This run uses the ASAP7 PDK with modified .lib files. The gates' delay, capacitance and power values were changed, so the results differ from those of the original ASAP7. The other PDK files (.lef, .gds, wire RC) are unchanged.

$ cat config.mk
export PLATFORM = asap7
export DESIGN_NAME = rv32i_instr_encoder_flat
export DESIGN_NICKNAME = d
export VERILOG_FILES = /design/src/rtl/rv32i_instr_encoder_if.sv /design/src/rtl/rv32i_instr_encoder.sv /design/src/flat_wrapper.sv
export SDC_FILE = /design/constraint.sdc
export NUM_CORES = 1
export LEC_CHECK = 0
export BUFFER_PORTS_ARGS = -buffer_cell BUFx2_ASAP7_75t_R
export CAP_MARGIN = 15
export CORE_MARGIN = 1
export CORE_UTILIZATION = 56
export CORNER = WC
export DETAILED_ROUTE_END_ITERATION = 12
export PLACE_DENSITY = 0.93
export SLEW_MARGIN = 20
export SYNTH_ARGS = -nofsm -noshare
export SYNTH_HDL_FRONTEND = slang
export SYNTH_SLANG_ARGS = --single-unit
export WC_NLDM_LIB_FILES = /design/modified/asap7sc7p5t_AO_RVT_SS_nldm_211120.lib /design/modified/asap7sc7p5t_INVBUF_RVT_SS_nldm_220122.lib /design/modified/asap7sc7p5t_OA_RVT_SS_nldm_211120.lib /design/modified/asap7sc7p5t_SIMPLE_RVT_SS_nldm_211120.lib /design/modified/asap7sc7p5t_SEQ_RVT_SS_nldm_220123.lib
$ cat constraint.sdc
# times in ps, capacitances in fF
create_clock -name clk -period 800 [get_ports clk]
set_input_delay 120 -clock clk [delete_from_list [all_inputs] [get_ports clk]]
set_output_delay 120 -clock clk [all_outputs]
set_load 5 [all_outputs]
$ cat src/rtl/rv32i_instr_encoder_if.sv
// Descriptor-in / machine-word-out handshake bundle for the RV32I encoder.
// The slave modport is the encoder side; the master modport is the sequencer side.
interface rv32i_instr_encoder_if;
  logic        in_valid;
  logic        in_ready;
  logic [5:0]  in_op;
  logic [4:0]  in_rd;
  logic [4:0]  in_rs1;
  logic [4:0]  in_rs2;
  logic [31:0] in_imm;
  logic        out_valid;
  logic        out_ready;
  logic [31:0] out_instr;
  logic [31:0] out_addr;

  modport master (
    output in_valid, in_op, in_rd, in_rs1, in_rs2, in_imm, out_ready,
    input  in_ready, out_valid, out_instr, out_addr
  );

  modport slave (
    input  in_valid, in_op, in_rd, in_rs1, in_rs2, in_imm, out_ready,
    output in_ready, out_valid, out_instr, out_addr
  );
endinterface

$ cat src/rtl/rv32i_instr_encoder.sv
// Turns a symbolic RV32I descriptor into its 32-bit machine word, tagged with an
// incrementing word address; illegal descriptors are consumed and counted.
module rv32i_instr_encoder #(
  parameter logic [31:0] BASE_ADDR = 32'h0000_0000,
  parameter int          ERR_CNT_W = 8
) (
  input  logic                 clk,
  input  logic                 rst_n,
  input  logic                 flush,
  rv32i_instr_encoder_if.slave bus,
  output logic                 err,
  output logic [ERR_CNT_W-1:0] err_cnt
);
  localparam logic [ERR_CNT_W-1:0] CNT_ONE = 1;

  logic                 out_valid_reg;
  logic [31:0]          out_instr_reg;
  logic [31:0]          out_addr_reg;
  logic                 err_reg;
  logic [ERR_CNT_W-1:0] err_cnt_reg;

  logic        accept;
  logic        xfer;
  logic [31:0] enc_next;
  logic        legal_next;
  logic [2:0]  funct3;
  logic [6:0]  funct7;
  logic [31:0] imm;
  logic [4:0]  rd;
  logic [4:0]  rs1;
  logic [4:0]  rs2;
  logic        i_ok;
  logic        b_ok;
  logic        j_ok;
  logic        sh_ok;
  logic        u_ok;

  assign imm = bus.in_imm;
  assign rd  = bus.in_rd;
  assign rs1 = bus.in_rs1;
  assign rs2 = bus.in_rs2;

  // Flush blocks acceptance so a descriptor offered in that cycle is dropped.
  assign bus.in_ready = !flush && (!out_valid_reg || bus.out_ready);
  assign accept       = bus.in_valid && bus.in_ready;
  assign xfer         = out_valid_reg && bus.out_ready;

  assign i_ok  = ($signed(imm) >= -32'sd2048) && ($signed(imm) <= 32'sd2047);
  assign b_ok  = !imm[0] && ($signed(imm) >= -32'sd4096) && ($signed(imm) <= 32'sd4094);
  assign j_ok  = !imm[0] && ($signed(imm) >= -32'sd1048576) && ($signed(imm) <= 32'sd1048574);
  assign sh_ok = (imm[31:5] == 27'd0);
  assign u_ok  = (imm[31:20] == 12'd0);

  always_comb begin
    funct3 = 3'b000;
    funct7 = 7'b0000000;
    case (bus.in_op)
      6'd5, 6'd11, 6'd16, 6'd24, 6'd29: funct3 = 3'b001;
      6'd12, 6'd17, 6'd19, 6'd30:       funct3 = 3'b010;
      6'd20, 6'd31:                     funct3 = 3'b011;
      6'd6, 6'd13, 6'd21, 6'd32:        funct3 = 3'b100;
      6'd7, 6'd14, 6'd25, 6'd33:        funct3 = 3'b101;
      6'd26, 6'd34: begin
        funct3 = 3'b101;
        funct7 = 7'b0100000;
      end
      6'd8, 6'd22, 6'd35:               funct3 = 3'b110;
      6'd9, 6'd23, 6'd36:               funct3 = 3'b111;
      6'd28:                            funct7 = 7'b0100000;
      default: ;
    endcase
  end

  always_comb begin
    enc_next   = 32'd0;
    legal_next = 1'b1;
    case (bus.in_op) inside
      [6'd0:6'd1]: begin
        legal_next = u_ok;
        enc_next   = {imm[19:0], rd, (bus.in_op == 6'd0) ? 7'b0110111 : 7'b0010111};
      end
      6'd2: begin
        legal_next = j_ok;
        enc_next   = {imm[20], imm[10:1], imm[11], imm[19:12], rd, 7'b1101111};
      end
      6'd3: begin
        legal_next = i_ok;
        enc_next   = {imm[11:0], rs1, 3'b000, rd, 7'b1100111};
      end
      [6'd4:6'd9]: begin
        legal_next = b_ok;
        enc_next   = {imm[12], imm[10:5], rs2, rs1, funct3, imm[4:1], imm[11], 7'b1100011};
      end
      [6'd10:6'd14]: begin
        legal_next = i_ok;
        enc_next   = {imm[11:0], rs1, funct3, rd, 7'b0000011};
      end
      [6'd15:6'd17]: begin
        legal_next = i_ok;
        enc_next   = {imm[11:5], rs2, rs1, funct3, imm[4:0], 7'b0100011};
      end
      [6'd18:6'd23]: begin
        legal_next = i_ok;
        enc_next   = {imm[11:0], rs1, funct3, rd, 7'b0010011};
      end
      [6'd24:6'd26]: begin
        legal_next = sh_ok;
        enc_next   = {funct7, imm[4:0], rs1, funct3, rd, 7'b0010011};
      end
      [6'd27:6'd36]: enc_next = {funct7, rs2, rs1, funct3, rd, 7'b0110011};
      6'd37:         enc_next = 32'h0FF0000F;
      6'd38:         enc_next = 32'h00000073;
      6'd39:         enc_next = 32'h00100073;
      default:       legal_next = 1'b0;
    endcase
  end

  always_ff @(posedge clk or negedge rst_n) begin
    if (!rst_n) begin
      out_valid_reg <= 1'b0;
      out_instr_reg <= 32'd0;
      out_addr_reg  <= BASE_ADDR;
      err_reg       <= 1'b0;
      err_cnt_reg   <= '0;
    end else if (flush) begin
      out_valid_reg <= 1'b0;
      out_addr_reg  <= BASE_ADDR;
    end else begin
      // The address tracks the word being presented, so it advances on transfer.
      if (xfer) begin
        out_addr_reg <= out_addr_reg + 32'd4;
      end
      if (accept && legal_next) begin
        out_valid_reg <= 1'b1;
        out_instr_reg <= enc_next;
      end else if (xfer) begin
        out_valid_reg <= 1'b0;
      end
      if (accept && !legal_next) begin
        err_reg <= 1'b1;
        if (err_cnt_reg != '1) begin
          err_cnt_reg <= err_cnt_reg + CNT_ONE;
        end
      end
    end
  end

  assign bus.out_valid = out_valid_reg;
  assign bus.out_instr = out_instr_reg;
  assign bus.out_addr  = out_addr_reg;
  assign err           = err_reg;
  assign err_cnt       = err_cnt_reg;
endmodule

$ cat src/flat_wrapper.sv
// flat-port wrapper written by rule: the top's interface ports become plain ports
module rv32i_instr_encoder_flat 
#(
  parameter logic [31:0] BASE_ADDR = 32'h0000_0000,
  parameter int          ERR_CNT_W = 8
)
  (clk, rst_n, flush, err, err_cnt, bus_in_valid, bus_in_op, bus_in_rd, bus_in_rs1, bus_in_rs2, bus_in_imm, bus_out_ready, bus_in_ready, bus_out_valid, bus_out_instr, bus_out_addr);
  rv32i_instr_encoder_if bus_i ();
  input  logic clk;
  input  logic rst_n;
  input  logic flush;
  output logic err;
  output logic [ERR_CNT_W-1:0] err_cnt;
  input wire logic [$bits(bus_i.in_valid)-1:0] bus_in_valid;
  input wire logic [$bits(bus_i.in_op)-1:0] bus_in_op;
  input wire logic [$bits(bus_i.in_rd)-1:0] bus_in_rd;
  input wire logic [$bits(bus_i.in_rs1)-1:0] bus_in_rs1;
  input wire logic [$bits(bus_i.in_rs2)-1:0] bus_in_rs2;
  input wire logic [$bits(bus_i.in_imm)-1:0] bus_in_imm;
  input wire logic [$bits(bus_i.out_ready)-1:0] bus_out_ready;
  output wire logic [$bits(bus_i.in_ready)-1:0] bus_in_ready;
  output wire logic [$bits(bus_i.out_valid)-1:0] bus_out_valid;
  output wire logic [$bits(bus_i.out_instr)-1:0] bus_out_instr;
  output wire logic [$bits(bus_i.out_addr)-1:0] bus_out_addr;
  assign bus_i.in_valid = bus_in_valid;
  assign bus_i.in_op = bus_in_op;
  assign bus_i.in_rd = bus_in_rd;
  assign bus_i.in_rs1 = bus_in_rs1;
  assign bus_i.in_rs2 = bus_in_rs2;
  assign bus_i.in_imm = bus_in_imm;
  assign bus_i.out_ready = bus_out_ready;
  assign bus_in_ready = bus_i.in_ready;
  assign bus_out_valid = bus_i.out_valid;
  assign bus_out_instr = bus_i.out_instr;
  assign bus_out_addr = bus_i.out_addr;
  rv32i_instr_encoder #(.BASE_ADDR(BASE_ADDR), .ERR_CNT_W(ERR_CNT_W)) u_core (.clk(clk), .rst_n(rst_n), .flush(flush), .bus(bus_i), .err(err), .err_cnt(err_cnt));
endmodule
$ cat asap7_excerpts/config.mk
# Excerpt of asap7/config.mk
# A value set with ?= is a default, which the design's own settings replace.
export DONT_USE_CELLS          = *x1p*_ASAP7* *xp*_ASAP7*
export DONT_USE_CELLS          += SDF* ICG*
export MIN_ROUTING_LAYER       ?= M2
export MIN_CLK_ROUTING_LAYER   ?= M4
export MAX_ROUTING_LAYER       ?= M7
$ cat asap7_excerpts/tech.lef
# Excerpt of asap7/lef/asap7_tech_1x_201209.lef
LAYER M2
  TYPE ROUTING ;
  DIRECTION HORIZONTAL ;
  WIDTH 0.018 ;
  PITCH 0.045 0.036 ;
END M2
LAYER M3
  TYPE ROUTING ;
  DIRECTION VERTICAL ;
  PITCH 0.036 ;
  WIDTH 0.018 ;
END M3
LAYER M4
  TYPE ROUTING ;
  DIRECTION HORIZONTAL ;
  PITCH 0.048 ;
  WIDTH 0.024 ;
END M4
LAYER M5
  TYPE ROUTING ;
  DIRECTION VERTICAL ;
  PITCH 0.048 ;
  WIDTH 0.024 ;
END M5
LAYER M6
  TYPE ROUTING ;
  DIRECTION HORIZONTAL ;
  PITCH 0.064 ;
  WIDTH 0.032 ;
END M6
LAYER M7
  TYPE ROUTING ;
  DIRECTION VERTICAL ;
  PITCH 0.064 ;
  WIDTH 0.032 ;
  TYPE ROUTING ;
  DIRECTION VERTICAL ;
END M7
# Excerpt of asap7/lef/asap7sc7p5t_28_R_1x_220121a.lef
SITE asap7sc7p5t
  CLASS CORE ;
  SIZE 0.054 BY 0.270 ;
END asap7sc7p5t
$ cat asap7_excerpts/setRC.tcl
# Excerpt of asap7/setRC.tcl
# kohm/um and fF/um, for estimates until the routed wires are extracted.
set_layer_rc -layer M2 -resistance 4.62311E-02 -capacitance 1.84542E-01
set_layer_rc -layer M3 -resistance 3.63251E-02 -capacitance 1.53955E-01
set_layer_rc -layer M4 -resistance 2.03083E-02 -capacitance 1.89434E-01
set_layer_rc -layer M5 -resistance 1.93005E-02 -capacitance 1.71593E-01
set_layer_rc -layer M6 -resistance 1.18619E-02 -capacitance 1.76146E-01
set_layer_rc -layer M7 -resistance 1.25311E-02 -capacitance 1.47030E-01
set_wire_rc -signal -resistance 3.23151E-02 -capacitance 1.73323E-01
set_wire_rc -clock -resistance 5.13971E-02 -capacitance 1.44549E-01
$ cat asap7_excerpts/modified/cells.lib
/* Modified .lib (not the original ASAP7 values) */
/* An excerpt, not the whole library; the values are the modified ones that the flow read. It holds,
   for a selection of cell families, the type with the most total area after synthesis (run 1). It
   also covers part of the worst setup path after layout (run 1). Some of that path's arcs have
   their delay table, with only the index points near the path's slews and loads. Where several
   tables fit an arc's edges, the slowest sets its delay; tables that set no delay on this path are
   left out. Further tables are examples, with their first few index points only. All files have the
   units and conditions of the first. Other cells, attributes and tables are omitted. */
/* /design/modified/asap7sc7p5t_AO_RVT_SS_nldm_211120.lib (modified) */
library (asap7sc7p5t_AO_RVT_SS_nldm_211120) {
  delay_model : table_lookup;
  capacitive_load_unit (1,ff);
  leakage_power_unit : "1pW";
  time_unit : "1ps";
  voltage_unit : "1V";
  input_threshold_pct_fall : 50;
  input_threshold_pct_rise : 50;
  nom_voltage : 0.63;
  output_threshold_pct_fall : 50;
  output_threshold_pct_rise : 50;
  slew_lower_threshold_pct_fall : 10;
  slew_lower_threshold_pct_rise : 10;
  slew_upper_threshold_pct_fall : 90;
  slew_upper_threshold_pct_rise : 90;
  lu_table_template (delay_template_7x7_x1) {
    variable_1 : input_net_transition;
    variable_2 : total_output_net_capacitance;
  }
  cell (AO21x1_ASAP7_75t_R) {
    area : 0.08748;
    leakage_power () {
      value : 1244.54;
    }
    pin (Y) {
      direction : output;
      function : "(A1 * A2) + (B)";
    }
    pin (A1) {
      direction : input;
      capacitance : 0.576247;
    }
    pin (A2) {
      direction : input;
      capacitance : 0.591642;
    }
    pin (B) {
      direction : input;
      capacitance : 0.592638;
    }
  }
  cell (AOI22x1_ASAP7_75t_R) {
    area : 0.1458;
    pin (Y) {
      direction : output;
      function : "(!A1 * !B1) + (!A1 * !B2) + (!A2 * !B1) + (!A2 * !B2)";
      timing () {
        related_pin : "B2";
        timing_sense : negative_unate;
        timing_type : combinational;
        when : "(!A1 * !A2 * B1)";
        cell_fall (delay_template_7x7_x1) {
          index_1 ("40, 80");
          index_2 ("0.72, 1.44");
          values ( \
            "22.989, 27.0069", \
            "30.4677, 35.9993" \
          );
        }
      }
    }
    pin (A1) {
      direction : input;
      capacitance : 1.10617;
    }
    pin (A2) {
      direction : input;
      capacitance : 1.25674;
    }
    pin (B1) {
      direction : input;
      capacitance : 1.00926;
    }
    pin (B2) {
      direction : input;
      capacitance : 1.16295;
    }
  }
}
/* /design/modified/asap7sc7p5t_INVBUF_RVT_SS_nldm_220122.lib (modified) */
library (asap7sc7p5t_INVBUF_RVT_SS_nldm_211120) {
  lu_table_template (delay_template_7x7_x1) {
    variable_1 : input_net_transition;
    variable_2 : total_output_net_capacitance;
  }
  power_lut_template (power_template_7x7_x1) {
    variable_1 : input_transition_time;
    variable_2 : total_output_net_capacitance;
  }
  cell (BUFx2_ASAP7_75t_R) {
    area : 0.0729;
    leakage_power () {
      value : 1772.75;
    }
    pin (Y) {
      direction : output;
      function : "A";
      timing () {
        related_pin : "A";
        timing_sense : positive_unate;
        timing_type : combinational;
        cell_rise (delay_template_7x7_x1) {
          index_1 ("5, 10, 20");
          index_2 ("11.52, 23.04, 46.08");
          values ( \
            "63.8521, 104.518, 185.701", \
            "65.9455, 106.523, 187.737", \
            "69.883, 110.584, 191.771" \
          );
        }
      }
    }
    pin (A) {
      direction : input;
      capacitance : 0.53689;
    }
  }
  cell (BUFx3_ASAP7_75t_R) {
    area : 0.08748;
    pin (Y) {
      direction : output;
      function : "A";
      timing () {
        related_pin : "A";
        timing_sense : positive_unate;
        timing_type : combinational;
        cell_fall (delay_template_7x7_x1) {
          index_1 ("20, 40");
          index_2 ("5.76, 11.52, 23.04, 46.08");
          values ( \
            "43.0434, 54.0442, 74.8945, 115.977", \
            "50.6866, 61.6828, 82.3846, 123.463" \
          );
        }
      }
    }
    pin (A) {
      direction : input;
      capacitance : 0.622969;
    }
  }
  cell (INVx1_ASAP7_75t_R) {
    area : 0.04374;
    leakage_power () {
      value : 480.867;
    }
    pin (Y) {
      direction : output;
      function : "!A";
      timing () {
        related_pin : "A";
        timing_sense : negative_unate;
        timing_type : combinational;
        cell_rise (delay_template_7x7_x1) {
          index_1 ("5, 10, 20");
          index_2 ("0.72, 1.44, 2.88");
          values ( \
            "8.74371, 12.8685, 21.0133", \
            "10.3008, 14.4541, 22.6082", \
            "13.3848, 17.6253, 25.7977" \
          );
        }
      }
      internal_power () {
        related_pin : "A";
        rise_power (power_template_7x7_x1) {
          index_1 ("5, 10, 20");
          index_2 ("0.72, 1.44");
          values ( \
            "0.11793, 0.119751", \
            "0.114559, 0.117154", \
            "0.110696, 0.112491" \
          );
        }
      }
    }
    pin (A) {
      direction : input;
      capacitance : 0.775546;
    }
  }
}
/* /design/modified/asap7sc7p5t_OA_RVT_SS_nldm_211120.lib (modified) */
library (asap7sc7p5t_OA_RVT_SS_nldm_211120) {
  lu_table_template (delay_template_7x7_x1) {
    variable_1 : input_net_transition;
    variable_2 : total_output_net_capacitance;
  }
  cell (OA21x2_ASAP7_75t_R) {
    area : 0.10206;
    leakage_power () {
      value : 2470.72;
    }
    pin (Y) {
      direction : output;
      function : "(A1 * B) + (A2 * B)";
      timing () {
        related_pin : "A1";
        timing_sense : positive_unate;
        timing_type : combinational;
        cell_rise (delay_template_7x7_x1) {
          index_1 ("5, 10, 20");
          index_2 ("1.44, 2.88, 5.76");
          values ( \
            "20.5342, 24.4797, 31.3661", \
            "21.5753, 25.5262, 32.4149", \
            "23.9229, 27.855, 34.7489" \
          );
        }
      }
    }
    pin (A1) {
      direction : input;
      capacitance : 0.615606;
    }
    pin (A2) {
      direction : input;
      capacitance : 0.651509;
    }
    pin (B) {
      direction : input;
      capacitance : 0.63793;
    }
  }
}
/* /design/modified/asap7sc7p5t_SIMPLE_RVT_SS_nldm_211120.lib (modified) */
library (asap7sc7p5t_SIMPLE_RVT_SS_nldm_211120) {
  lu_table_template (delay_template_7x7_x1) {
    variable_1 : input_net_transition;
    variable_2 : total_output_net_capacitance;
  }
  power_lut_template (power_template_7x7_x1) {
    variable_1 : input_transition_time;
    variable_2 : total_output_net_capacitance;
  }
  cell (AND3x1_ASAP7_75t_R) {
    area : 0.08748;
    leakage_power () {
      value : 904.68;
    }
    pin (Y) {
      direction : output;
      function : "(A * B * C)";
      timing () {
        related_pin : "A";
        timing_sense : positive_unate;
        timing_type : combinational;
        cell_rise (delay_template_7x7_x1) {
          index_1 ("5, 10");
          index_2 ("0.72, 1.44");
          values ( \
            "24.5959, 29.0702", \
            "25.5243, 29.9723" \
          );
        }
      }
    }
    pin (A) {
      direction : input;
      capacitance : 0.543181;
    }
    pin (B) {
      direction : input;
      capacitance : 0.506022;
    }
    pin (C) {
      direction : input;
      capacitance : 0.50524;
    }
  }
  cell (MAJx2_ASAP7_75t_R) {
    area : 0.13122;
    leakage_power () {
      value : 1533.67;
    }
    pin (Y) {
      direction : output;
      function : "(A * B) + (A * C) + (B * C)";
      timing () {
        related_pin : "A";
        timing_sense : positive_unate;
        timing_type : combinational;
        cell_rise (delay_template_7x7_x1) {
          index_1 ("5, 10, 20");
          index_2 ("1.44, 2.88, 5.76");
          values ( \
            "26.9535, 31.9596, 40.6286", \
            "28.2501, 33.2422, 41.9218", \
            "30.9676, 35.9488, 44.6119" \
          );
        }
      }
    }
    pin (A) {
      direction : input;
      capacitance : 0.78935;
    }
    pin (B) {
      direction : input;
      capacitance : 1.48565;
    }
    pin (C) {
      direction : input;
      capacitance : 1.25332;
    }
  }
  cell (NAND2x1_ASAP7_75t_R) {
    area : 0.08748;
    leakage_power () {
      value : 530.348;
    }
    pin (Y) {
      direction : output;
      function : "(!A) + (!B)";
      timing () {
        related_pin : "A";
        timing_sense : negative_unate;
        timing_type : combinational;
        cell_rise (delay_template_7x7_x1) {
          index_1 ("5, 10");
          index_2 ("0.72, 1.44");
          values ( \
            "15.0962, 19.883", \
            "16.7544, 21.5823" \
          );
        }
      }
    }
    pin (A) {
      direction : input;
      capacitance : 1.11913;
    }
    pin (B) {
      direction : input;
      capacitance : 1.11858;
    }
  }
  cell (NOR2x1_ASAP7_75t_R) {
    area : 0.08748;
    leakage_power () {
      value : 1163.18;
    }
    pin (Y) {
      direction : output;
      function : "(!A * !B)";
      timing () {
        related_pin : "B";
        timing_sense : negative_unate;
        timing_type : combinational;
        cell_fall (delay_template_7x7_x1) {
          index_1 ("80, 160");
          index_2 ("5.76, 11.52");
          values ( \
            "72.9106, 105.02", \
            "100.813, 140.821" \
          );
        }
      }
    }
    pin (A) {
      direction : input;
      capacitance : 1.22227;
    }
    pin (B) {
      direction : input;
      capacitance : 1.24235;
    }
  }
  cell (OR3x1_ASAP7_75t_R) {
    area : 0.08748;
    leakage_power () {
      value : 961.392;
    }
    pin (Y) {
      direction : output;
      function : "(A) + (B) + (C)";
      internal_power () {
        related_pin : "C";
        rise_power (power_template_7x7_x1) {
          index_1 ("5, 10");
          index_2 ("0.72, 1.44");
          values ( \
            "0.0944976, 0.097887", \
            "0.0926088, 0.0959993" \
          );
        }
      }
    }
    pin (A) {
      direction : input;
      capacitance : 0.669998;
    }
    pin (B) {
      direction : input;
      capacitance : 0.623302;
    }
    pin (C) {
      direction : input;
      capacitance : 0.623937;
    }
  }
  cell (OR4x1_ASAP7_75t_R) {
    area : 0.10206;
    pin (Y) {
      direction : output;
      function : "(A) + (B) + (C) + (D)";
      timing () {
        related_pin : "D";
        timing_sense : positive_unate;
        timing_type : combinational;
        cell_fall (delay_template_7x7_x1) {
          index_1 ("20, 40");
          index_2 ("0.72, 1.44, 2.88");
          values ( \
            "57.3168, 63.382, 73.0733", \
            "60.3761, 66.4484, 76.1321" \
          );
        }
      }
    }
    pin (A) {
      direction : input;
      capacitance : 0.675865;
    }
    pin (B) {
      direction : input;
      capacitance : 0.622054;
    }
    pin (C) {
      direction : input;
      capacitance : 0.617141;
    }
    pin (D) {
      direction : input;
      capacitance : 0.640434;
    }
  }
  cell (TIEHIx1_ASAP7_75t_R) {
    area : 0.04374;
    leakage_power () {
      value : 0.744823;
    }
    pin (H) {
      direction : output;
      function : "1";
    }
  }
  cell (XNOR2x2_ASAP7_75t_R) {
    area : 0.16038;
    leakage_power () {
      value : 2066.37;
    }
    pin (Y) {
      direction : output;
      function : "(A * B) + (!A * !B)";
      timing () {
        related_pin : "B";
        timing_sense : negative_unate;
        timing_type : combinational;
        when : "!A";
        cell_rise (delay_template_7x7_x1) {
          index_1 ("10, 20, 40");
          index_2 ("1.44, 2.88");
          values ( \
            "48.6385, 54.4522", \
            "51.9268, 57.7314", \
            "58.1699, 63.9844" \
          );
        }
      }
    }
    pin (A) {
      direction : input;
      capacitance : 1.07361;
    }
    pin (B) {
      direction : input;
      capacitance : 1.02196;
    }
  }
}
/* /design/modified/asap7sc7p5t_SEQ_RVT_SS_nldm_220123.lib (modified) */
library (asap7sc7p5t_SEQ_RVT_SS_nldm_220123) {
  lu_table_template (delay_template_7x7) {
    variable_1 : input_net_transition;
    variable_2 : total_output_net_capacitance;
  }
  power_lut_template (passive_power_template_7x1) {
    variable_1 : input_transition_time;
  }
  cell (DFFASRHQNx1_ASAP7_75t_R) {
    area : 0.37908;
    leakage_power () {
      value : 2202.41;
    }
    pin (QN) {
      direction : output;
      function : "IQN";
      timing () {
        related_pin : "CLK";
        timing_sense : non_unate;
        timing_type : rising_edge;
        cell_rise (delay_template_7x7) {
          index_1 ("5, 10, 20");
          index_2 ("0.72, 1.44, 2.88");
          values ( \
            "52.7878, 58.4793, 67.9171", \
            "54.0772, 59.779, 69.214", \
            "56.68, 62.3873, 71.8235" \
          );
        }
      }
    }
    pin (CLK) {
      direction : input;
      capacitance : 0.555497;
      internal_power () {
        when : "(!D * !RESETN * !SETN * !QN)";
        rise_power (passive_power_template_7x1) {
          index_1 ("5, 10, 20");
          values ( \
            "0.337506, 0.335007, 0.331048" \
          );
        }
      }
    }
    pin (D) {
      direction : input;
      capacitance : 0.675598;
    }
    pin (RESETN) {
      direction : input;
      capacitance : 0.901152;
    }
    pin (SETN) {
      direction : input;
      capacitance : 1.3138;
    }
    ff (IQN,IQNN) {
      clear : "!SETN";
      clocked_on : "CLK";
      next_state : "!D";
      preset : "!RESETN";
    }
  }
}
The following results are with the modified .lib, not the original.
=== Use of the excerpt's cells after synthesis (run 1) ===
{| class="wikitable"
|+ Instances and area
! library cell !! number !! area (um2)
|-
| DFFASRHQNx1 || 71 || 26.915
|-
| OR3x1 || 44 || 3.849
|-
| INVx1 || 86 || 3.762
|-
| AO21x1 || 36 || 3.149
|-
| AND3x1 || 34 || 2.974
|-
| OA21x2 || 25 || 2.552
|-
| NAND2x1 || 27 || 2.362
|-
| BUFx2 || 32 || 2.333
|-
| XNOR2x2 || 14 || 2.245
|-
| OR4x1 || 19 || 1.939
|-
| AOI22x1 || 9 || 1.312
|-
| NOR2x1 || 10 || 0.875
|-
| MAJx2 || 1 || 0.131
|-
| BUFx3 || 1 || 0.087
|-
| TIEHIx1 || 1 || 0.044
|-
| types not in the excerpt (25) || 147 || 17.715
|-
| all cells || 557 || 72.244
|}

=== Cell delays on the worst setup path of the routed design (run 1) ===
With extracted wires. A load is pins plus wire; the timer also models wire resistance, so a delay can differ from the table's value at that load.

* Path type: input to register
* Input arrival: 120.0 ps

{| class="wikitable"
|+ Arc by arc
! library cell !! pins !! edges !! wire delay to the input (ps) !! input slew (ps) !! fanout !! output load (fF) !! arc delay (ps)
|-
| BUFx2 || A->Y || rise->rise || 0.0 || 0.1 || 20 || 17.07 || 80.3
|-
| NOR2x1 || B->Y || rise->fall || 1.4 || 146.4 || 7 || 6.05 || 97.8
|-
| OR3x1 || C->Y || fall->fall || 0.5 || 107.7 || 1 || 1.09 || 59.1
|-
| AOI21x1 || A2->Y || fall->rise || 0.1 || 24.6 || 3 || 2.69 || 31.8
|-
| AOI22x1 || B2->Y || rise->fall || 0.2 || 69.5 || 1 || 0.80 || 29.1
|-
| OR4x1 || D->Y || fall->fall || 0.1 || 32.6 || 2 || 2.05 || 69.3
|-
| BUFx3 || A->Y || fall->fall || 0.2 || 35.5 || 24 || 20.47 || 71.2
|-
| OR4x1 || B->Y || fall->fall || 8.6 || 94.5 || 1 || 1.06 || 70.2
|-
| XNOR2x2 || B->Y || fall->rise || 0.1 || 27.5 || 1 || 0.75 || 51.5
|}

* Arrival time: 691.7 ps
* Data required time: 881.3 ps
* Slack: 189.7 ps

The following results are with the modified .lib, not the original.
==> results.sh, run 1 <==
export IMPL_status="completed"
export IMPL_place_inst=812
export IMPL_maxSlewViolCount=0
export IMPL_rsz0062_at_grt="false"
export IMPL_clk_pin_slew_ps=41
export IMPL_postSynthAreaPerCell_um2=0.130
export IMPL_drc=0
export IMPL_grt_util_all_layers_pct=12.2
export IMPL_cp_arrival_ps=692
export IMPL_cellPowerDensity_mw_per_mm2=3830
export IMPL_worst_setup_path_type="in -> reg"
export IMPL_ys_dominant_reg_cell="DFFASRHQNx1"
export IMPL_drtAntennaViolNets=0
export IMPL_cp_max_fo=24
export IMPL_ys_top_cells_by_count="86 x INVx1, 71 x DFFASRHQNx1, 44 x OR3x1"
export IMPL_vias_per_cell=7.59
export IMPL_clkSinkCount=71
export IMPL_ys_types=40
export IMPL_yosys_warnings=1
export IMPL_overflow=0
export IMPL_leakagePower_nw=674
export IMPL_ys_seq_area_share_pct=37.3
export IMPL_tritoncts="done"
export IMPL_finalNetCount=801
export IMPL_async_reset_ff_share_pct=100
export IMPL_synth_most_common_cell="INVx1"
export IMPL_area_growth_pct=20.9
export IMPL_critPathLaunchType="input pin"
export IMPL_setup_tns_ps=0
export IMPL_synth_area_leaders="DFFASRHQNx1 37%, OR3x1 5.3%, INVx1 5.2%"
export IMPL_nFillCells=617
export IMPL_clockBufferDepth=2
export IMPL_finalClockSkew_ps=8.86
export IMPL_slew_headroom_pct=28.5
export IMPL_synth_top_area_cell="DFFASRHQNx1"
export IMPL_vias=6299
export IMPL_setup_ws_ps=190
export IMPL_hold_viol_final=0
export IMPL_tightest_slew_ps=229
export IMPL_grt_first_pass_wirelength_um=2840
export IMPL_reg2reg_depth=7
export IMPL_rr_startpoint="u_core.bus.out_addr[4]"
export IMPL_grt_pass1_vias=5866
export IMPL_grt_max_degree=54
export IMPL_dp_slack_ps=97.5
export IMPL_max_cap_viol_count=0
export IMPL_dieArea_um2=178
export IMPL_regToRegEndpoint="u_core.bus.out_addr[31]"
export IMPL_yosysTopAreaCellShare_pct=37.3
export IMPL_hpwl_um=1420
export IMPL_r2r_slack_ps=192
export IMPL_routedWlPerCell_um=2.19
export IMPL_drtIter0Drc=219
export IMPL_n_antenna_cell=0
export IMPL_period_share_pct=76.3
export IMPL_cts_buffers=9
export IMPL_synth_seq_cells=71
export IMPL_row_count=41
export IMPL_gp_congestion=0.642
export IMPL_synth_cells=557
export IMPL_ir_drop_mv=2.73
export IMPL_hold_class="in -> async"
export IMPL_finalSetupViolations=0
export IMPL_critPathCaptureType="flip-flop"
export IMPL_clk_latency_ps=106
export IMPL_power_uw=335
export IMPL_core_area_um2=125
export IMPL_firstDrtPassIters=4
export IMPL_h_tree_depth=3
export IMPL_fin_cells=830
export IMPL_hold_buffers=0
export IMPL_largest_reg_flops=31
export IMPL_port_buffers=130
export IMPL_chipHeight_um=13.4
export IMPL_fp_dieW_um=13.4
export IMPL_cts_root_buf="BUFx4"
export IMPL_initial_core_util_pct=57.8
export IMPL_max_freq_mhz=1640
export IMPL_wirelength_um=1820
export IMPL_drive_gt1_share_pct=34.0
export IMPL_io_pins=133
export IMPL_period_minus_slack_ps=610
export IMPL_netlist_area_um2=72.2
export IMPL_cts_setup_buffers=0
export IMPL_cts_resized=0
export IMPL_required_ps=881
==> kinds of logic after synthesis <==
logic type                 count (synthesis)  synth area share (%)
and+or+nand+nor                          200                  26.0
xor gates and xnor gates                  15                  3.35
adders and majority gates                  1                 0.182
AOI/OAI and AO/OA                        148                  24.3
other                                      2                 0.121
buffers and inverters                    120                  8.80
DFF                                       71                  37.3
==> layout make-up <==
| class | instances | area, um2 | share of cell area (%) |
|---|---|---|---|
| Inverter | 86 | 3.76 | 4.31 |
| Tap cell | 82 | 2.39 | 2.74 |
| Clock buffer | 13 | 1.37 | 1.57 |
| Clock inverter | 3 | 0.219 | 0.250 |
| Sequential cell | 71 | 26.9 | 30.8 |
| Timing Repair Buffer | 138 | 10.6 | 12.1 |
| Multi-Input combinational cell | 364 | 38.9 | 44.5 |
| Tie cell | 73 | 3.19 | 3.66 |
==> metal layers <==
| layer | track usage, % | up-vias | wire length [um] | share of wire [%] |
|---|---|---|---|---|
| M3 | 25.0 | 657 | 904 | 50 |
| M1 | - | 2285 | - | - |
| M7 | 0 | - | 0 | 0 |
| M5 | 3.97 | 0 | 79 | 4.3 |
| M6 | 0 | 0 | 0 | 0 |
| M2 | 26.4 | 3257 | 522 | 29 |
| M4 | 4.52 | 100 | 312 | 17 |
==> critical path: stages <==
cell     delay (ps)
BUFx2            80
NOR2x1           98
OR3x1            59
AOI21x1          32
AOI22x1          29
OR4x1            69
BUFx3            71
OR4x1            70
XNOR2x2          51
==> metrics by stage <==
step	hold slack [ps]	area, um2	utilization [%]
2_1_floorplan	61.9	75.3	-
3_5_place_dp	65.3	85.1	68.1
4_1_cts	59.2	86.7	69.4
3_3_place_gp	64.1	85.1	68.1
5_1_grt	23.8	87.3	69.9
6_report	30.7	87.3	69.9
==> worst max-delay path by stage <==
stage,cells past startpoint,slack (ps),endpoint,startpoint
2_1_floorplan,9,188,u_core.bus.out_instr[15],bus_in_op[1]
3_3_place_gp,9,113,u_core.err_cnt[3],bus_in_op[2]
3_5_place_dp,9,98,u_core.err_cnt[3],bus_in_op[2]
4_1_cts,7,199,u_core.bus.out_addr[31],u_core.bus.out_addr[4]
5_1_grt,9,189,u_core.err_cnt[3],bus_in_op[2]
6_report,9,190,u_core.err_cnt[3],bus_in_op[2]
==> layout by cell type (no fill, tap or decap), types with 2 or more instances in the layout <==
master and instances:
AO222x2 6, NOR2x1 10, OR2x2 10, OR2x4 2, AND2x2 17, AND3x1 34
AOI211x1 4, AND4x1 21, NOR3x1 2, AO22x1 8, OAI21x1 11, NAND2x1 27
TIELOx1 2, OR4x2 5, OA211x2 8, AO221x1 14, OR4x1 19, AO21x1 36
INVx1 86, AND5x1 2, OR3x1 44, OA22x2 7, OR5x2 3, AOI21x1 13
BUFx2 134, OA21x2 25, BUFx16f 2, AOI22x1 9, XNOR2x2 14, OR5x1 2
TIEHIx1 71, AO32x1 5, DFFASRHQNx1 71, BUFx4 13
==> report_power, final <==
part           internal [mW]  leakage, nW  switching, mW
combinational         0.0636          564         0.0664
sequential             0.129         86.8        0.00928
clock                 0.0337         23.4         0.0323
Note: power is estimated with default switching activity, not from simulation.
==> inputs of run 2 (changes only) <==
ABC_AREA = 1   (was not set)
PLACE_DENSITY = 0.92   (was 0.93)
clock period = 610 ps   (was 800 ps; I/O delays follow)
The following results are with the modified .lib, not the original.
==> run 2 against run 1 <==
Against the previous run: critical path depth increased by 1; global-route usage shrank 0.52 points; critical path type is now reg -> reg; setup slack worse by 31 ps.
==> results.sh, run 2 <==
export IMPL_vias_per_cell=6.92
export IMPL_firstDrtPassIters=3
export IMPL_netlist_area_um2=80.1
export IMPL_cellPowerDensity_mw_per_mm2=4720
export IMPL_ys_dominant_reg_cell="DFFASRHQNx1"
export IMPL_p_seq_share_pct=38.5
export IMPL_h_tree_depth=3
export IMPL_nFillCells=761
export IMPL_fp_dieW_um=14.0
export IMPL_synth_cells=681
export IMPL_cts_buffers=9
export IMPL_period_minus_slack_ps=452
export IMPL_p_sw_share_pct=37.1
export IMPL_slew_headroom_pct=45.3
export IMPL_power_uw=451
export IMPL_layout_common_cells="144 x INVx1, 135 x BUFx2, 80 x AND2x2, 79 x AND3x1, 72 x OAI21x1"
export IMPL_grt_max_degree=37
export IMPL_chipHeight_um=14.0
export IMPL_area_growth_pct=19.2
export IMPL_yosysTopAreaCellShare_pct=33.6
export IMPL_rsz0062_at_grt="false"
export IMPL_ys_seq_area_share_pct=33.6
export IMPL_grt_first_pass_wirelength_um=2960
export IMPL_p_int_uw=283
export IMPL_yosys_area_share_simple_pct=28.3
export IMPL_drtIter0Drc=182
export IMPL_max_cap_viol_count=0
export IMPL_clk_latency_ps=107
export IMPL_tritoncts="done"
export IMPL_clkSinkCount=71
export IMPL_io_pins=133
export IMPL_n_antenna_cell=0
export IMPL_synth_comb_area_leader="simple AND/OR/NAND/NOR gates"
export IMPL_row_count=44
export IMPL_drive_gt1_share_pct=34.2
export IMPL_ir_drop_mv=1.63
export IMPL_hpwl_um=1540
export IMPL_dieArea_um2=195
export IMPL_clockBufferDepth=2
export IMPL_dpl_cell_area_um2=94.0
export IMPL_postSynthAreaPerCell_um2=0.118
export IMPL_grt_pass1_vias=6290
export IMPL_dp_slack_ps=71.7
export IMPL_cp_arrival_ps=537
export IMPL_clk_pin_slew_ps=47
export IMPL_hold_buffers=0
export IMPL_synthAdderAreaFrac_pct=0
export IMPL_finish_instance_area_um2=95.5
export IMPL_required_ps=695
export IMPL_pwr_share_clk_pct=18.3
export IMPL_setup_tns_ps=0
export IMPL_grt_util_all_layers_pct=11.7
export IMPL_yosys_warnings=1
export IMPL_hold_slack_ps=19.1
export IMPL_largest_reg_flops=31
export IMPL_status="completed"
export IMPL_finalSetupViolations=0
export IMPL_initial_core_util_pct=56.5
export IMPL_core_area_um2=142
export IMPL_overflow=0
export IMPL_vias=6725
export IMPL_place_inst=956
export IMPL_cts_resized=0
export IMPL_fin_cells=972
export IMPL_port_buffers=130
export IMPL_cts_setup_buffers=0
export IMPL_cts_root_buf="BUFx4"
export IMPL_hold_viol_final=0
export IMPL_synth_seq_cells=71
export IMPL_max_freq_mhz=2210
export IMPL_synth_area_leaders="DFFASRHQNx1 34%, OAI21x1 10%, AND2x2 8.7%"
export IMPL_ys_types=38
export IMPL_synth_xor_area_share_pct=1.20
export IMPL_final_util_pct=67.4
export IMPL_synth_compound_area_share_pct=26.0
export IMPL_combPwrFrac_pct=43.1
export IMPL_wirelength_um=1850
export IMPL_async_reset_ff_share_pct=100
export IMPL_finalClockSkew_ps=8.13
export IMPL_r2r_slack_ps=158
export IMPL_routedWlPerCell_um=1.90
export IMPL_synth_top_area_cell="DFFASRHQNx1"
export IMPL_drc=0
export IMPL_maxSlewViolCount=0
export IMPL_switchingPower_uw=168
export IMPL_period_share_pct=74.0
export IMPL_critPathCaptureType="flip-flop"
export IMPL_cp_max_fo=5
export IMPL_critPathLaunchType="flip-flop"
export IMPL_layout_commonest_cell="INVx1"
export IMPL_synth_most_common_cell="INVx1"
export IMPL_ys_top_cells_by_count="145 x INVx1, 80 x AND2x2, 79 x AND3x1"
export IMPL_hold_class="in -> reg"
export IMPL_tightest_slew_ps=175
export IMPL_setup_ws_ps=158
export IMPL_gp_congestion=0.599
export IMPL_finalNetCount=937
export IMPL_drtAntennaViolNets=0
export IMPL_worst_setup_path_type="reg -> reg"
export IMPL_leakagePower_nw=794
-- run 2: cell type report --
class	count	area [um2]	share of cell area [%]
clock inverters	7	0.569	0.595
well taps	88	2.57	2.69
multi-input cells	436	44.5	46.6
inverters	149	6.62	6.93
clock buffers	9	0.919	0.962
repair buffers	139	10.2	10.7
tie cells	73	3.19	3.34
flip-flops and latches	71	26.9	28.2
-- run 2: path summary, 6_finish.rpt --
path,startpoint,end,depth (start not counted)
min in group asynchronous,rst_n,u_core.bus.out_instr[17],1
max in group asynchronous,rst_n,u_core.err_cnt[4],2
setup reg to reg,u_core.bus.out_addr[2],u_core.bus.out_addr[24],10
setup / recovery,u_core.bus.out_addr[2],u_core.bus.out_addr[24],10
hold reg to reg,u_core.bus.out_instr[5],u_core.bus.out_instr[5],1
hold / removal,bus_in_rs1[4],u_core.bus.out_instr[19],3
-- run 2: layer usage --
layer	up-vias	GRT usage [%]	wire, um
M6	0	0	0
M3	572	24.0	916
M5	0	3.07	66
M7	-	0	0
M2	3499	26.5	589
M1	2567	-	-
M4	87	3.27	277
-- run 2: worst max-delay path, cell delays in order, from the launching register on --
cell and delay [ps]:
DFFASRHQNx1 73, INVx1 32, AND2x2 33, AND3x1 43, AND4x1 42, AND3x1 44, AND3x1 43, AND3x1 45
INVx1 23, NAND2x1 18, AND3x1 31
-- run 2: cell families (layout without fill, tap and decap cells) --
logic type,Yosys count,in the layout
buffers and inverters,172,304
other,2,73
DFF,71,71
and+or+nand+nor,250,250
AOI/OAI and AO/OA,180,180
xor gates and xnor gates,6,6
-- run 2: power by group through the flow --
stage | sequential, mW | combinational [mW] | clock, mW
final | 0.174 | 0.195 | 0.0827
after global routing | 0.175 | 0.202 | 0.0867
after CTS | 0.174 | 0.195 | 0.0835
after detailed placement | 0.178 | 0.195 | 0
after global placement | 0.177 | 0.193 | 0
after floorplan | 0.176 | 0.149 | 0
==> inputs of run 3 (changes only) <==
ABC_AREA = 0   (was 1)
CORE_UTILIZATION = 50   (was 56)
PLACE_DENSITY = 0.89   (was 0.92)
clock period = 380 ps   (was 610 ps; I/O delays follow)
The following results are with the modified .lib, not the original.
==> run 3 against run 2 <==
Against the previous run: the run now ends with negative setup slack unresolved; setup slack worse by 310 ps; final area is 7.1% higher; count of clock-buffer cells in the layout is 3 higher; core utilization is 4.4 points higher; final cell count is 3.3% higher; sequential power is 66% higher; non-clock buffer count is 166 higher; combinational power is 64% higher; via count is 3.8% higher; critical path type unchanged; largest power group unchanged.
==> results.sh, run 3 (synthesis results as in run 1) <==
export IMPL_cp_arrival_ps=634
export IMPL_clk_latency_ps=106
export IMPL_gp_congestion=0.614
export IMPL_fp_dieW_um=14.0
export IMPL_leakagePower_nw=951
export IMPL_firstDrtPassIters=5
export IMPL_finish_instance_area_um2=102
export IMPL_overflow=0
export IMPL_period_share_pct=141
export IMPL_clockBufferDepth=2
export IMPL_vias=6983
export IMPL_cp_max_fo=3
export IMPL_grt_util_all_layers_pct=12.5
export IMPL_drtAntennaViolNets=0
export IMPL_dpl_cell_area_um2=97.6
export IMPL_finalNetCount=969
export IMPL_maxSlewViolCount=0
export IMPL_h_tree_depth=3
export IMPL_row_count=44
export IMPL_port_buffers=130
export IMPL_critPathCaptureType="flip-flop"
export IMPL_cp_cell_sequence="OR4x2 -> OR5x2 -> OR3x1 -> OR5x2 -> OR5x2 -> OR3x1 -> AND3x2"
export IMPL_cellPowerDensity_mw_per_mm2=7260
export IMPL_routedWlPerCell_um=2.01
export IMPL_max_cap_viol_count=0
export IMPL_chipHeight_um=14.0
export IMPL_vias_per_cell=6.96
export IMPL_finalClockSkew_ps=8.21
export IMPL_layout_commonest_cell="BUFx2"
export IMPL_ir_drop_mv=2.42
export IMPL_core_area_um2=142
export IMPL_clk_pin_slew_ps=44
export IMPL_dp_slack_ps=-148
export IMPL_initial_core_util_pct=50.7
export IMPL_clkSinkCount=71
export IMPL_grt_max_degree=31
export IMPL_finalSetupViolations=62
export IMPL_cts_root_buf="BUFx4"
export IMPL_cts_buffers=9
export IMPL_hold_viol_final=0
export IMPL_timing_critical_path_mode_cell="OR5x2"
export IMPL_tritoncts="done"
export IMPL_hpwl_um=1620
export IMPL_critPathLaunchType="flip-flop"
export IMPL_largest_reg_flops=31
export IMPL_wirelength_um=2020
export IMPL_io_pins=133
export IMPL_drive_gt1_share_pct=47.3
export IMPL_setup_ws_ps=-155
export IMPL_hold_class="in -> reg"
export IMPL_grt_first_pass_wirelength_um=3170
export IMPL_crit_path_max_incr_delay_ps=99
export IMPL_hold_slack_ps=6.66
export IMPL_period_minus_slack_ps=535
export IMPL_slowest_stage="OR5x2"
export IMPL_violations="negative setup slack"
export IMPL_worst_setup_path_type="reg -> reg"
export IMPL_drc=0
export IMPL_path_buf_inv=0
export IMPL_drtIter0Drc=223
export IMPL_dieArea_um2=197
export IMPL_layout_common_cells="245 x BUFx2, 83 x INVx1, 71 x DFFASRHQNx1, 71 x TIEHIx1, 44 x OR3x1"
export IMPL_fin_cells=1004
export IMPL_required_ps=479
export IMPL_rsz0062_at_grt="true"
export IMPL_max_freq_mhz=1870
export IMPL_cp_top_family="simple AND/OR/NAND/NOR gates"
export IMPL_grt_pass1_vias=6725
export IMPL_place_inst=966
export IMPL_n_antenna_cell=0
export IMPL_status="finished, violations left"
export IMPL_slew_headroom_pct=49.4
export IMPL_tightest_slew_ps=162
export IMPL_area_growth_pct=41.6
-- run 3: changes by cell type in the layout (fill, tap and decap cells not counted), sizes merged, moves of 10 or more --
| cell | change |
|---|---|
| BUF | +169 |
| INV | -66 |
| AND2 | -64 |
| OAI21 | -61 |
| AND3 | -45 |
| OR3 | +21 |
| OR4 | +21 |
| AO221 | +14 |
| XNOR2 | +14 |
| OR2 | +10 |
-- run 3: worst paths after layout --
path	start	end	slack (ps)	cells after the start
worst max-delay path	u_core.bus.out_addr[2]	u_core.bus.out_addr[31]	-155	7
worst min-delay path	bus_in_rs2[4]	u_core.bus.out_instr[24]	7	3
worst max register to register	u_core.bus.out_addr[2]	u_core.bus.out_addr[31]	-155	7
worst min register to register	u_core.bus.out_instr[13]	u_core.bus.out_instr[13]	65	1
max in group asynchronous	rst_n	u_core.bus.out_instr[8]	227	3
min in group asynchronous	rst_n	u_core.err_cnt[5]	21	2
-- run 3: area by class of cell --
cell class / count / area [um2]
Tie cell: 73 / 3.19
Tap cell: 88 / 2.57
Timing Repair Buffer: 305 / 24.8
Multi-Input combinational cell: 365 / 39.5
Fill cell: 664 / 40.1
Inverter: 86 / 3.82
Clock buffer: 12 / 1.27
Sequential cell: 71 / 26.9
Clock inverter: 4 / 0.248
-- run 3: worst reg2reg max path, delay by kind of cell (launching register included) --
family           cells  stage delay (ps)
AND/OR/NAND/NOR      7              458
flip-flops           1               72
-- run 3: repair_timing --
action / CTS / global route
endpoints found under the setup margin: 56 / 64
resized for setup: 39 / 11
pin swaps: 30 / 20
cloned: 3 / 1
setup buffers: 10 / 8
hold endpoints to repair: 28 / 0
hold buffers: 1 / 0
-- run 3: per-layer routing --
metal | global-route usage, % | share of wire [%] | up-vias | wire length, um
M7 | 0 | 0 | - | 0
M6 | 0 | 0 | 0 | 0
M5 | 3.50 | 3.8 | 0 | 77
M4 | 4.33 | 15 | 98 | 310
M3 | 27.2 | 52 | 629 | 1050
M2 | 25.4 | 29 | 3634 | 575
M1 | - | - | 2622 | -
-- run 3: where the power goes --
| part | internal [mW] | switching (mW) | leakage, nW |
|---|---|---|---|
| Clock | 0.0660 | 0.0693 | 21.9 |
| Combinational | 0.167 | 0.152 | 843 |
| Sequential | 0.271 | 0.0168 | 86.8 |
| Total | 0.504 | 0.238 | 951 |
-- run 3: stage by stage --
stage / power, mW / utilization [%] / setup TNS (ps)
finish: 0.742 / 71.8 / -2824
global route: 0.760 / 71.8 / -3190
CTS: 0.738 / 71.1 / -2489
detailed placement: 0.600 / 68.6 / -6793
global placement: 0.597 / 68.6 / -6487
floorplan: 0.503 / - / -4552
